==> src/rtl/mvb_pkg.sv <==
// Shared MVB datapath constants and receive-FSM state type.
// Used by both the word collector and the transmit serializer.
package mvb_pkg;

    localparam int unsigned MVB_WORD_W = 16;
    localparam int unsigned MVB_CNT_W  = 5;

    typedef enum logic {
        RX_IDLE,
        RX_BUSY
    } rx_state_e;

endpackage

==> src/rtl/mvb_word_collector_if.sv <==
// Serial receive bus between the bit source / receive FIFO and the word collector.
interface mvb_word_collector_if;
    import mvb_pkg::*;

    logic                  din;
    logic                  shift;
    logic                  fifo_full;
    logic                  clr_ovf;
    logic [MVB_WORD_W-1:0] data_out;
    logic [MVB_CNT_W-1:0]  valid_bits;
    logic                  last;
    logic                  wr_en;
    logic                  overflow;

    modport master (
        output din, shift, fifo_full, clr_ovf,
        input  data_out, valid_bits, last, wr_en, overflow
    );

    modport slave (
        input  din, shift, fifo_full, clr_ovf,
        output data_out, valid_bits, last, wr_en, overflow
    );

endinterface

==> src/rtl/mvb_word_stage.sv <==
// One-entry holding register in front of the receive FIFO, with write strobe
// and sticky overflow for words that arrive while the entry is still occupied.
module mvb_word_stage
    import mvb_pkg::*;
#(
    parameter int unsigned WORD_W = MVB_WORD_W,
    parameter int unsigned CNT_W  = MVB_CNT_W
) (
    input  logic              clk_1d5M,
    input  logic              reset,
    input  logic              load,
    input  logic [WORD_W-1:0] load_data,
    input  logic [CNT_W-1:0]  load_bits,
    input  logic              load_last,
    input  logic              fifo_full,
    input  logic              clr_ovf,
    output logic [WORD_W-1:0] data_out,
    output logic [CNT_W-1:0]  valid_bits,
    output logic              last,
    output logic              wr_en,
    output logic              overflow
);

    logic pending;
    logic drop;

    assign wr_en = pending & ~fifo_full;
    // The entry is free if empty or if it is being written out this very cycle.
    assign drop  = load & pending & ~wr_en;

    always_ff @(posedge clk_1d5M) begin
        if (!reset) begin
            pending    <= 1'b0;
            data_out   <= '0;
            valid_bits <= '0;
            last       <= 1'b0;
            overflow   <= 1'b0;
        end else begin
            if (load && !drop) begin
                pending    <= 1'b1;
                data_out   <= load_data;
                valid_bits <= load_bits;
                last       <= load_last;
            end else if (wr_en) begin
                pending <= 1'b0;
            end

            if (drop) begin
                overflow <= 1'b1;
            end else if (clr_ovf) begin
                overflow <= 1'b0;
            end
        end
    end

endmodule

==> src/rtl/mvb_word_collector.sv <==
// MVB serial-to-parallel receive path: MSB-first shifter, bit counter and frame-end
// detect feeding a one-entry holding stage towards the receive FIFO.
module mvb_word_collector
    import mvb_pkg::*;
#(
    parameter int unsigned WORD_W = MVB_WORD_W,
    parameter int unsigned CNT_W  = MVB_CNT_W
) (
    input  logic                 clk_1d5M,
    input  logic                 reset,
    mvb_word_collector_if.slave  bus
);

    rx_state_e         state;
    logic [WORD_W-1:0] sreg;
    logic [WORD_W-1:0] shifted;
    logic [CNT_W-1:0]  cnt;
    logic              full_word;
    logic              flush;
    logic              stage_ev;
    logic [WORD_W-1:0] ev_data;
    logic [CNT_W-1:0]  ev_bits;

    logic [WORD_W-1:0] st_data;
    logic [CNT_W-1:0]  st_bits;
    logic              st_last;
    logic              st_wr_en;
    logic              st_overflow;

    assign shifted = {sreg[WORD_W-2:0], bus.din};

    // RX_BUSY doubles as the registered copy of shift used for falling-edge detect.
    always_comb begin
        full_word = bus.shift && (cnt == CNT_W'(WORD_W - 1));
        flush     = !bus.shift && (state == RX_BUSY) && (cnt != '0);
        stage_ev  = full_word || flush;
        ev_data   = full_word ? shifted : (sreg << (CNT_W'(WORD_W) - cnt));
        ev_bits   = full_word ? CNT_W'(WORD_W) : cnt;
    end

    always_ff @(posedge clk_1d5M) begin
        if (!reset) begin
            state <= RX_IDLE;
            sreg  <= '0;
            cnt   <= '0;
        end else begin
            case (state)
                RX_IDLE: if (bus.shift) state <= RX_BUSY;
                RX_BUSY: if (!bus.shift) state <= RX_IDLE;
                default: state <= RX_IDLE;
            endcase

            if (bus.shift) begin
                sreg <= shifted;
                cnt  <= full_word ? '0 : cnt + 1'b1;
            end else begin
                sreg <= '0;
                cnt  <= '0;
            end
        end
    end

    mvb_word_stage #(
        .WORD_W (WORD_W),
        .CNT_W  (CNT_W)
    ) u_stage (
        .clk_1d5M   (clk_1d5M),
        .reset      (reset),
        .load       (stage_ev),
        .load_data  (ev_data),
        .load_bits  (ev_bits),
        .load_last  (flush),
        .fifo_full  (bus.fifo_full),
        .clr_ovf    (bus.clr_ovf),
        .data_out   (st_data),
        .valid_bits (st_bits),
        .last       (st_last),
        .wr_en      (st_wr_en),
        .overflow   (st_overflow)
    );

    assign bus.data_out   = st_data;
    assign bus.valid_bits = st_bits;
    assign bus.last       = st_last;
    assign bus.wr_en      = st_wr_en;
    assign bus.overflow   = st_overflow;

endmodule
==> src/flat_wrapper.sv <==
// flat-port wrapper written by rule: the top's interface ports become plain ports
module mvb_word_collector_flat import mvb_pkg::*;
#(
    parameter int unsigned WORD_W = MVB_WORD_W,
    parameter int unsigned CNT_W  = MVB_CNT_W
)
  (clk_1d5M, reset, bus_din, bus_shift, bus_fifo_full, bus_clr_ovf, bus_data_out, bus_valid_bits, bus_last, bus_wr_en, bus_overflow);
  mvb_word_collector_if bus_i ();
  input  logic clk_1d5M;
  input  logic reset;
  input wire logic [$bits(bus_i.din)-1:0] bus_din;
  input wire logic [$bits(bus_i.shift)-1:0] bus_shift;
  input wire logic [$bits(bus_i.fifo_full)-1:0] bus_fifo_full;
  input wire logic [$bits(bus_i.clr_ovf)-1:0] bus_clr_ovf;
  output wire logic [$bits(bus_i.data_out)-1:0] bus_data_out;
  output wire logic [$bits(bus_i.valid_bits)-1:0] bus_valid_bits;
  output wire logic [$bits(bus_i.last)-1:0] bus_last;
  output wire logic [$bits(bus_i.wr_en)-1:0] bus_wr_en;
  output wire logic [$bits(bus_i.overflow)-1:0] bus_overflow;
  assign bus_i.din = bus_din;
  assign bus_i.shift = bus_shift;
  assign bus_i.fifo_full = bus_fifo_full;
  assign bus_i.clr_ovf = bus_clr_ovf;
  assign bus_data_out = bus_i.data_out;
  assign bus_valid_bits = bus_i.valid_bits;
  assign bus_last = bus_i.last;
  assign bus_wr_en = bus_i.wr_en;
  assign bus_overflow = bus_i.overflow;
  mvb_word_collector #(.WORD_W(WORD_W), .CNT_W(CNT_W)) u_core (.clk_1d5M(clk_1d5M), .reset(reset), .bus(bus_i));
endmodule
==> config.mk <==
export PLATFORM = ihp-sg13g2
export DESIGN_NAME = mvb_word_collector_flat
export DESIGN_NICKNAME = d
export VERILOG_FILES = /design/src/rtl/mvb_pkg.sv /design/src/rtl/mvb_word_collector_if.sv /design/src/rtl/mvb_word_stage.sv /design/src/rtl/mvb_word_collector.sv /design/src/flat_wrapper.sv
export SDC_FILE = /design/constraint.sdc
export NUM_CORES = 1
export LEC_CHECK = 0
export ABC_AREA = 1
export BUFFER_PORTS_ARGS = -buffer_cell sg13g2_buf_4
export CAP_MARGIN = 20
export CORE_MARGIN = 22
export CORE_UTILIZATION = 45
export DETAILED_ROUTE_END_ITERATION = 7
export GPL_TIMING_DRIVEN = 0
export SYNTH_ARGS = -nofsm -noshare
export SYNTH_HDL_FRONTEND = slang
export SYNTH_SLANG_ARGS = --single-unit
==> constraint.sdc <==
create_clock -name clk_1d5M -period 3.71 [get_ports clk_1d5M]
set_input_delay 0.1855 -clock clk_1d5M [delete_from_list [all_inputs] [get_ports clk_1d5M]]
set_output_delay 0.1855 -clock clk_1d5M [all_outputs]
set_load 0.01 [all_outputs]
# == Word-level counts from Yosys, hierarchy flattened ==
# Index checks and enable logic that the tools add are counted.
# op_classes
addsub,2
n_mul,0
div,0
magnitude_cmp,0
eq_ne,1
shift,1
muxes,7
n_bitwise,7
reduce_logical,12
# ops
op,count
$mux 16,1
$shl 16x5->16,1
$add 5x1->5 const B,1
$eq 5x4->1 const B,1
$mux 1,5
$mux 5,1
$reduce_bool 5->1,1
$sub 5x5->5 const A,1
$logic_and 1x1->1,4
$not 1->1,4
$reduce_bool 2->1,2
$and 1x1->1,3
$reduce_or 3->1,1
$logic_not 1->1,2
$reduce_and 2->1,1
$logic_or 1x1->1,1
# totals
register_bits,46
latch_bits,0
ramBits,0
rom_bits,0
in_bits,6
out_inout_bits,24
word_cells,38
mem_count,0

# == Longest topological paths before layout ==
# Gate-level depths: netlist of the first run.
# logic_depth
ltp_word,9
depth_mapped,12
ltp_nobuf,11

# == Hierarchy ==
# From an unflattened synthesis of the first run, not the netlist that was laid out.
# hier_totals
cells_unflattened,379
area_unflattened_um2,5031.3
# modules_own_cells
mod,instances,cells_each,area_per_inst_um2,seq_area_each_um2
mvb_word_collector,1,227,2776.0,1077.8
mvb_word_stage,1,152,2255.3,1175.7

# == Worst setup path after synthesis of the first run ==
# Ideal clock, no wire load.
# synth_timing
path_kind,register to register
startpoint,register u_core.cnt[0]
endpoint,register u_core.u_stage.data_out[15]
setup_time_ps,122
t_arrival_ps,1044
required_time_ps,3588
setup_slack_ps,2544
stages_incl_launch_ff,9
n_path_buf,1
synth_period_minus_slack_ps,1166
path_cell_list,dfrbpq_1 > buf_8 > nor2_2 > nand3_1 > xnor2_1 > nand2_2 > inv_2 > nand3_1 > a21oi_2
# synth_between
elab_chain_cells,7
word_cells_on_any_way,12
cone_classes,1 x add/sub; 1 x eq/ne; 1 x shift; 1 x mux; 2 x bitwise; 6 x reduce/logical
# synth_rtl
element,line,rtl
from (decl),mvb_word_collector.sv:17,logic [CNT_W-1:0] cnt;
from (signal assigned),mvb_word_collector.sv:55,cnt <= full_word ? '0 : cnt + 1'b1;
"parallel branches: the longest is 7 deep, another holds $sub 5x5->5",-,
to (signal assigned),mvb_word_stage.sv:41,data_out <= load_data;
to (decl),mvb_word_stage.sv:17,"output logic [WORD_W-1:0] data_out,"
# Several ways; the timed one is not identified.
# A chain may end at the register's enable or synchronous reset.

# == Final worst setup path of the first run ==
# layout_timing
startpoint,register u_core.cnt[0]
endpoint,register u_core.u_stage.valid_bits[1]
# layout_between
elab_chain_cells,7
word_cells_on_any_way,10
cone_classes,1 x eq/ne; 1 x mux; 2 x bitwise; 6 x reduce/logical
# layout_rtl
element,line,rtl
$eq 5x4->1 / $reduce_bool 5->1 (equally long branches),"mvb_word_collector.sv:34, mvb_word_collector.sv:35",
"$logic_and 1x1->1, on equally long branches","mvb_word_collector.sv:34, mvb_word_collector.sv:35",
$logic_or 1x1->1,mvb_word_collector.sv:36,stage_ev = full_word || flush;
$and 1x1->1 (2 in series),mvb_word_stage.sv:29,assign drop = load & pending & ~wr_en;
$logic_not 1->1,mvb_word_stage.sv:39,if (load && !drop) begin
$logic_and 1x1->1,mvb_word_stage.sv:39,
to (signal assigned),mvb_word_stage.sv:42,valid_bits <= load_bits;
to (decl),mvb_word_stage.sv:18,"output logic [CNT_W-1:0] valid_bits,"
# Several ways; a longest one is shown, not always the timed one.

==> out/summary.txt, run 1 <==
status: finished, final reports clean
n_taps: 0
area of the die: 21320 µm²
detailed-route vias per instance: 5.330
area added between synthesis and finish: 21.46%
pins over their fanout limit: 0
floorplan die height: 146.0 µm
initial detailed-routing violation count: 85
Post-CTS Setup Bufs: 0
Worst Hold Margin: 0.1153 ns
count of boundary I/O pins: 30
clock sink total: 46
worst-case headroom to the max-slew limit: 90.33%
min-delay src: bus_din
worst setup slack for register-to-register paths: 1.95 ns
post-synthesis cell type with the largest combined area: sg13g2_dfrbpq_1
Worst R2R End: u_core.u_stage.valid_bits[1]
clock latency of the later-clocked register in the worst-skew pair: 0.23 ns
Post-CTS Hold Buffers: 0
total count of max-transition violations in the final report: 0
leakage power: 287.2 nW
most area-consuming cells after synthesis: sg13g2_dfrbpq_1, sg13g2_nand2_1, sg13g2_a21oi_1, sg13g2_nor2_1, sg13g2_o21ai_1
deepest level of the CTS H-tree: 3
HPWL Detailed: 7477 µm
routed wl Metal3: 4179 µm
max-cap violation count: 0
peak ir drop on the vdd network: 1.607 mV
post-cts sizing count: 0
routed length per placed instance: 21.81 µm
reg-to-reg startpoint: u_core.cnt[0]
share of cells above drive strength 1: 18.05%
global-route wire length before repair: 15020 µm
maximum number of pins on one net before global-route repair: 9
Cell Chain, Critical Path: buf_8, buf_1, nand2_2, nor2_2, nand2_2, nor2_2, nand2_2, a21oi_2, buf_8, buf_1, nor2_2, nor3_1
data arrival time at the worst-slack endpoint: 1.84 ns
Port-buffer cells: 29
total number of yosys warnings: 1
all-layer global routing usage: 6.202%
TritonCTS clock tree: built
ratio of final minimum period to clock period: 47.34%
Detailed Route WL: 9180 µm
Routability Congestion: 0.4949
number of antenna repair diodes: 0
CTS root buffer: sg13g2_buf_4
Net count, final: 427
crit path launch: u_core.cnt[0]
sequential share of the synthesized area: 48.10%
Site Rows: 26
proportion of netlist area held by the largest area contributor: 48.10%
slowest cell on the critical path: sg13g2_buf_1
number of global-route vias before repair: 2425
clock-pin slew of the registers on the worst-case setup and hold paths: 0.04 ns
category of the worst setup path capture point: register
starting utilization of the core area: 46.84%
final global-route overflow total: 0
Final Setup Violations: 0
worst-case clock buffer depth: 2
data required time at the worst endpoint: 3.80 ns
Min Clock Period, post-route: 1.756 ns
pwr/cell area: 169.2 nW/µm²
accumulated negative setup slack: 0 ns
detailed-route via count: 2244
standard cell core area: 10000 µm²
die extent in x: 146.0 µm
Worst Clk Skew: 0.003880 ns
hold violation count in the final report: 0
DRT antenna net count: 0
Setup crit start kind: register
Least-Margin Pin Slew: 0.2425 ns
mean instance size in the synthesized netlist: 14.64 µm²
Gate Count Post-Synth: 320
maximum cell stage delay along the critical path: 0.22 ns
wire length the detailed router placed on Metal2: 4722 µm
Cell Area, Synth: 4685 µm²
maximum operating frequency: 569.4 MHz
RSZ-0062 raised after global routing: false
Critical Path Fanout Max: 8
TritonCTS Buffers: 9
detailed-routed wire length on Metal4: 278 µm
initial antenna violation count: 0
depth of the worst hold-timing path: 3
Unique masters post-synth: 24
worst hold path class: input port to register
DRC violation count after routing: 0
class of the most critical setup path: register to register
Synth Register Bits: 46
drt first pass iters: 4
FF-to-FF path depth: 12
top metal layer carrying routed signals: Metal4
hold worst-path end: u_core.sreg[0]
registers in the layout (all words and copies together) (netlist names):
name / cells
u_core.u_stage.last: 1
u_core.cnt: 5
u_core.u_stage.data_out: 16
u_core.sreg: 16
u_core.u_stage.valid_bits: 5
u_core.u_stage.pending: 1
u_core.state: 1
u_core.u_stage.overflow: 1
metrics by stage:
stage	instances	power [mW]	cell area, µm²	setup slack (ns)	util (%)
finish	421	0.9628	5690	1.954	56.89
CTS	421	0.9713	5690	1.911	56.89
global route	421	0.9991	5690	1.763	56.89
floorplan	365	0.7429	5011	2.544	-
detailed placement	410	0.7716	5548	1.926	55.48
global placement	394	0.7662	5432	2.332	54.32
per-layer routing:
layer	vias to the layer above	track usage, %
Metal1	1222	-
Metal2	978	15.07
Metal3	44	10.17
Metal4	0	0.1514
Metal5	-	0
worst max path at each step:
| stage | end | slack (ns) | cells past startpoint |
|---|---|---|---|
| global placement | u_core.u_stage.data_out[15] | 2.33 | 7 |
| CTS | u_core.u_stage.valid_bits[1] | 1.91 | 12 |
| finish | u_core.u_stage.valid_bits[1] | 1.95 | 12 |
| floorplan | u_core.u_stage.data_out[15] | 2.54 | 8 |
| detailed placement | u_core.u_stage.valid_bits[1] | 1.93 | 12 |
| global route | u_core.u_stage.valid_bits[1] | 1.76 | 12 |
cell families after synthesis:
| kind of cell | Yosys count | share of synthesized area (%) |
|---|---|---|
| simple gates | 170 | 30.79 |
| compound gates | 60 | 12.39 |
| flops | 46 | 48.10 |
| buf+inv | 39 | 7.320 |
| xor+xnor | 4 | 1.239 |
| other cells | 1 | 0.1549 |
cell type report:
cell class	instances	area, µm²
Fill cell	603	4311
Sequential cell	46	2253
Multi-Input combinational cell	234	2081
Timing Repair Buffer	45	537.1
Tie cell	46	333.8
Buffer	14	205.0
Inverter	25	137.9
Clock buffer	9	130.6
Clock inverter	2	10.89
worst max-delay path: cells and delay by family (launching register included):
kind	cells	cell delay [ns]
simple gates	7	0.65
compound gates	1	0.19
buf+inv	4	0.59
flops	1	0.20
power breakdown:
part	internal (mW)	switching, mW
Sequential	0.678	0.00315
Clock	0.0908	0.108
Combinational	0.0309	0.0512
cell usage in the layout (no fill, tap or decap), types with 4 or more instances in the layout:
cell,n
sg13g2_a21oi_1,27
sg13g2_nand2_2,9
sg13g2_buf_4,38
sg13g2_nor2_2,8
sg13g2_buf_8,6
sg13g2_o21ai_1,24
sg13g2_nor2b_1,9
sg13g2_nand3_1,15
sg13g2_inv_1,26
sg13g2_xnor2_1,4
sg13g2_nor3_1,9
sg13g2_a21oi_2,4
sg13g2_buf_1,21
sg13g2_and2_1,4
sg13g2_nor2_1,32
sg13g2_nand2b_1,6
sg13g2_nand2_1,70
sg13g2_dfrbpq_1,46
sg13g2_nor3_2,7
sg13g2_tiehi,46
synthesized netlist by cell type:
| master | instances |
|---|---|
| sg13g2_nor2_1 | 32 |
| sg13g2_nand2_1 | 70 |
| sg13g2_buf_1 | 5 |
| sg13g2_nand2b_1 | 6 |
| sg13g2_o21ai_1 | 24 |
| sg13g2_nor2_2 | 8 |
| sg13g2_a21oi_1 | 27 |
| sg13g2_and2_1 | 4 |
| sg13g2_a22oi_1 | 2 |
| sg13g2_dfrbpq_1 | 46 |
| sg13g2_buf_8 | 6 |
| sg13g2_inv_2 | 1 |
| sg13g2_nor3_1 | 9 |
| sg13g2_inv_1 | 24 |
| sg13g2_a21o_1 | 3 |
| sg13g2_nand3b_1 | 1 |
| sg13g2_nand3_1 | 15 |
| sg13g2_tiehi | 1 |
| sg13g2_a21oi_2 | 4 |
| sg13g2_nand2_2 | 9 |
| sg13g2_nor2b_1 | 9 |
| sg13g2_xnor2_1 | 4 |
| sg13g2_nor3_2 | 7 |
| sg13g2_buf_2 | 3 |
Note: power is estimated with default switching activity, not from simulation.
==> run 2, diff against run 1 <==
- ABC_AREA: 1 -> 0
- PLACE_DENSITY: default -> 0.67
- clock period: 3.71 -> 1.4 ns (I/O delays scaled with it)
==> run 2 against run 1 <==
Effect of this change: clock power increased to 2.7 times the previous value; maximum frequency increased by 32%; synthesized cell count decreased by 13%; synthesized area increased by 6.6%; via count increased by 7.4%; register-to-register slack got worse by 1.9 ns; count of clock-buffer cells in the layout unchanged; global-route usage increased by 0.21 points; combinational power increased by 140%; routed wire length increased by 9.5%; clock skew increased by 0.0057 ns; critical path type unchanged; critical endpoint is now u_core.u_stage.data_out[10].
==> out/summary.txt, run 2 <==
detailed-route vias per instance: 6.071
Worst Clk Skew: 0.009621 ns
drt first pass iters: 4
worst-case headroom to the max-slew limit: 89.62%
Final Setup Violations: 0
number of global-route vias before repair: 2465
RSZ-0062 raised after global routing: false
DRT antenna net count: 0
routed length per placed instance: 25.31 µm
leakage power: 311.3 nW
TritonCTS clock tree: built
CP delay by family, top: buffers and inverters
Gate Count Post-Synth: 277
CP bufs+invs: 4
last element of the critical path: u_core.u_stage.data_out[10]
Routability Congestion: 0.4756
number of logic stages on the critical path including buffering: 8
final cell count without fillers: 397
most common cell after layout, fill and taps aside: sg13g2_tiehi
starting utilization of the core area: 46.54%
switching power: 0.3886 mW
flip-flop cell with the highest count after synthesis: sg13g2_dfrbpq_1
Port-buffer cells: 28
initial detailed-routing violation count: 187
peak ir drop on the vdd network: 4.675 mV
most area-consuming cells after synthesis: sg13g2_dfrbpq_1, sg13g2_mux4_1, sg13g2_mux2_1, sg13g2_and2_1, sg13g2_nand3_1
status: finished, final reports clean
worst setup slack for register-to-register paths: 0.07 ns
most frequent cells in the layout: sg13g2_tiehi, sg13g2_buf_4, sg13g2_dfrbpq_1, sg13g2_buf_1, sg13g2_nor2_1
standard cell core area: 10730 µm²
die extent in x: 149.3 µm
detailed-route via count: 2410
part of the power in the clock network: 21.1%
sequential share of power: 71.2%
area added between synthesis and finish: 27.36%
sequential share of the synthesized area: 45.13%
worst-case clock buffer depth: 2
data required time at the worst endpoint: 1.51 ns
crit path launch: u_core.cnt[0]
mean instance size in the synthesized netlist: 18.03 µm²
all-layer global routing usage: 6.409%
post-synthesis cell type with the largest combined area: sg13g2_dfrbpq_1
initial antenna violation count: 0
Site Rows: 27
Least-Margin Pin Slew: 0.2601 ns
pins over their fanout limit: 0
clock sink total: 46
floorplan die height: 149.3 µm
worst hold path class: input port to register
share of cells above drive strength 1: 19.65%
proportion of netlist area held by the largest area contributor: 45.13%
DRC violation count after routing: 0
net switching fraction of the power: 15.42%
cell total after placement: 369
Min Clock Period, post-route: 1.327 ns
clock latency of the later-clocked register in the worst-skew pair: 0.24 ns
Cell Chain, Critical Path: buf_4, buf_8, buf_2, buf_4, mux2_1, mux2_1, a221oi_1, a21oi_1
internal power summed over all cells: 2.131 mW
Cell Area, Synth: 4993 µm²
most common cell in the synthesized netlist: sg13g2_dfrbpq_1
area of the die: 22300 µm²
hold violation count in the final report: 0
data arrival time at the worst-slack endpoint: 1.44 ns
Critical Path Fanout Max: 8
reg-to-reg startpoint: u_core.cnt[0]
final global-route overflow total: 0
clock-pin slew of the registers on the worst-case setup and hold paths: 0.04 ns
max-cap violation count: 0
Finished Cell Area: 6359 µm²
FF-to-FF path depth: 8
slowest cell on the critical path: sg13g2_dfrbpq_2
total count of max-transition violations in the final report: 0
Worst R2R End: u_core.u_stage.data_out[10]
maximum operating frequency: 753.7 MHz
count of boundary I/O pins: 30
Detailed Route WL: 10050 µm
number of antenna repair diodes: 0
deepest level of the CTS H-tree: 3
class of the most critical setup path: register to register
minimum setup slack in the final design: 0.07317 ns
Unique masters post-synth: 33
TritonCTS Buffers: 9
maximum number of pins on one net before global-route repair: 9
top cell types by occurrence after synthesis: sg13g2_dfrbpq_1, sg13g2_nor2_1, sg13g2_and2_1, sg13g2_mux2_1, sg13g2_nand3_1
total number of yosys warnings: 1
HPWL Detailed: 7888 µm
ratio of final minimum period to clock period: 94.77%
Setup crit start kind: register
Comb power frac: 7.8%
pwr/cell area: 396.2 nW/µm²
category of the worst setup path capture point: register
n_taps: 0
CTS root buffer: sg13g2_buf_4
pre-CTS setup slack: -0.4251 ns
Synth Register Bits: 46
maximum cell stage delay along the critical path: 0.21 ns
registers with the most flip-flops: u_core.sreg x16, u_core.u_stage.data_out x16
global-route wire length before repair: 15740 µm
Post-Place Cell Area: 5864 µm²
Net count, final: 403
[run 2: how the worst min path moves through the flow]
stage | to | cells past startpoint | slack, ns | startpoint
after floorplan | u_core.sreg[0] | 1 | 0.16 | bus_din
after global placement | u_core.sreg[0] | 2 | 0.23 | bus_din
after detailed placement | u_core.sreg[0] | 2 | 0.23 | bus_din
final | u_core.u_stage.data_out[8] | 3 | 0.03 | reset
after global routing | u_core.u_stage.data_out[8] | 3 | 0.007 | reset
after CTS | u_core.u_stage.data_out[8] | 3 | 0.01 | reset
[run 2: final cells by class]
class                           count  area [µm²]
Buffer                             19       279.4
Clock buffer                        9       130.6
Clock inverter                      2       10.89
Fill cell                         576        4369
Inverter                           15       81.65
Multi-Input combinational cell    195        2377
Sequential cell                    46        2259
Tie cell                           46       333.8
Timing Repair Buffer               65       887.2
[run 2: worst reg2reg max path, stage delays in order, from the launching register on]
cell and delay, ns:
sg13g2_dfrbpq_2 0.21, sg13g2_buf_4 0.11, sg13g2_buf_8 0.09, sg13g2_buf_2 0.09, sg13g2_buf_4 0.13, sg13g2_mux2_1 0.19, sg13g2_mux2_1 0.12, sg13g2_a221oi_1 0.17
sg13g2_a21oi_1 0.09
[run 2: timing repair]
action | 4_1_cts | 5_1_grt
pin swaps | 11 | 15
endpoints found under the setup margin | 23 | 20
setup buffers | 14 | 4
gates resized for setup | 26 | 19
hold endpoints to repair | 1 | 0
hold buffers | 1 | 0
[run 2: per-layer routing]
layer   wire length (µm)  track usage (%)  vias up
Metal1                 -                -     1233
Metal2              5256            16.71     1094
Metal3              4236            9.693       81
Metal4               548           0.1267        2
Metal5                 7                0        -
[run 2: kinds of logic (layout without fill, tap and decap cells)]
family	after synthesis	count (layout)	share of synthesized area [%]
multiplexers	29	29	14.94
AO/OA/AOI/OAI	46	46	9.624
buffers and inverters	35	110	7.668
XOR/XNOR	4	4	1.163
other	1	46	0.1454
AND/OR/NAND/NOR	116	116	21.33
flip-flops	46	46	45.13
[run 2: power groups by stage]
stage | clock (mW) | sequential [mW] | combinational [mW]
after global routing | 0.601 | 1.79 | 0.212
after CTS | 0.555 | 1.79 | 0.186
after floorplan | 0 | 1.82 | 0.125
after global placement | 0 | 1.82 | 0.162
after detailed placement | 0 | 1.82 | 0.171
final | 0.530 | 1.79 | 0.196
[run 2: through the flow]
stage / hold WS, ns / util (%) / power (mW) / TNS (ns)
global route: 0.006895 / 59.28 / 2.603 / 0
detailed placement: 0.2299 / 54.66 / 1.988 / -6.575
floorplan: 0.1565 / - / 1.941 / 0
CTS: 0.01315 / 58.08 / 2.531 / 0
finish: 0.02507 / 59.28 / 2.519 / 0
global placement: 0.2305 / 53.37 / 1.978 / -0.05813
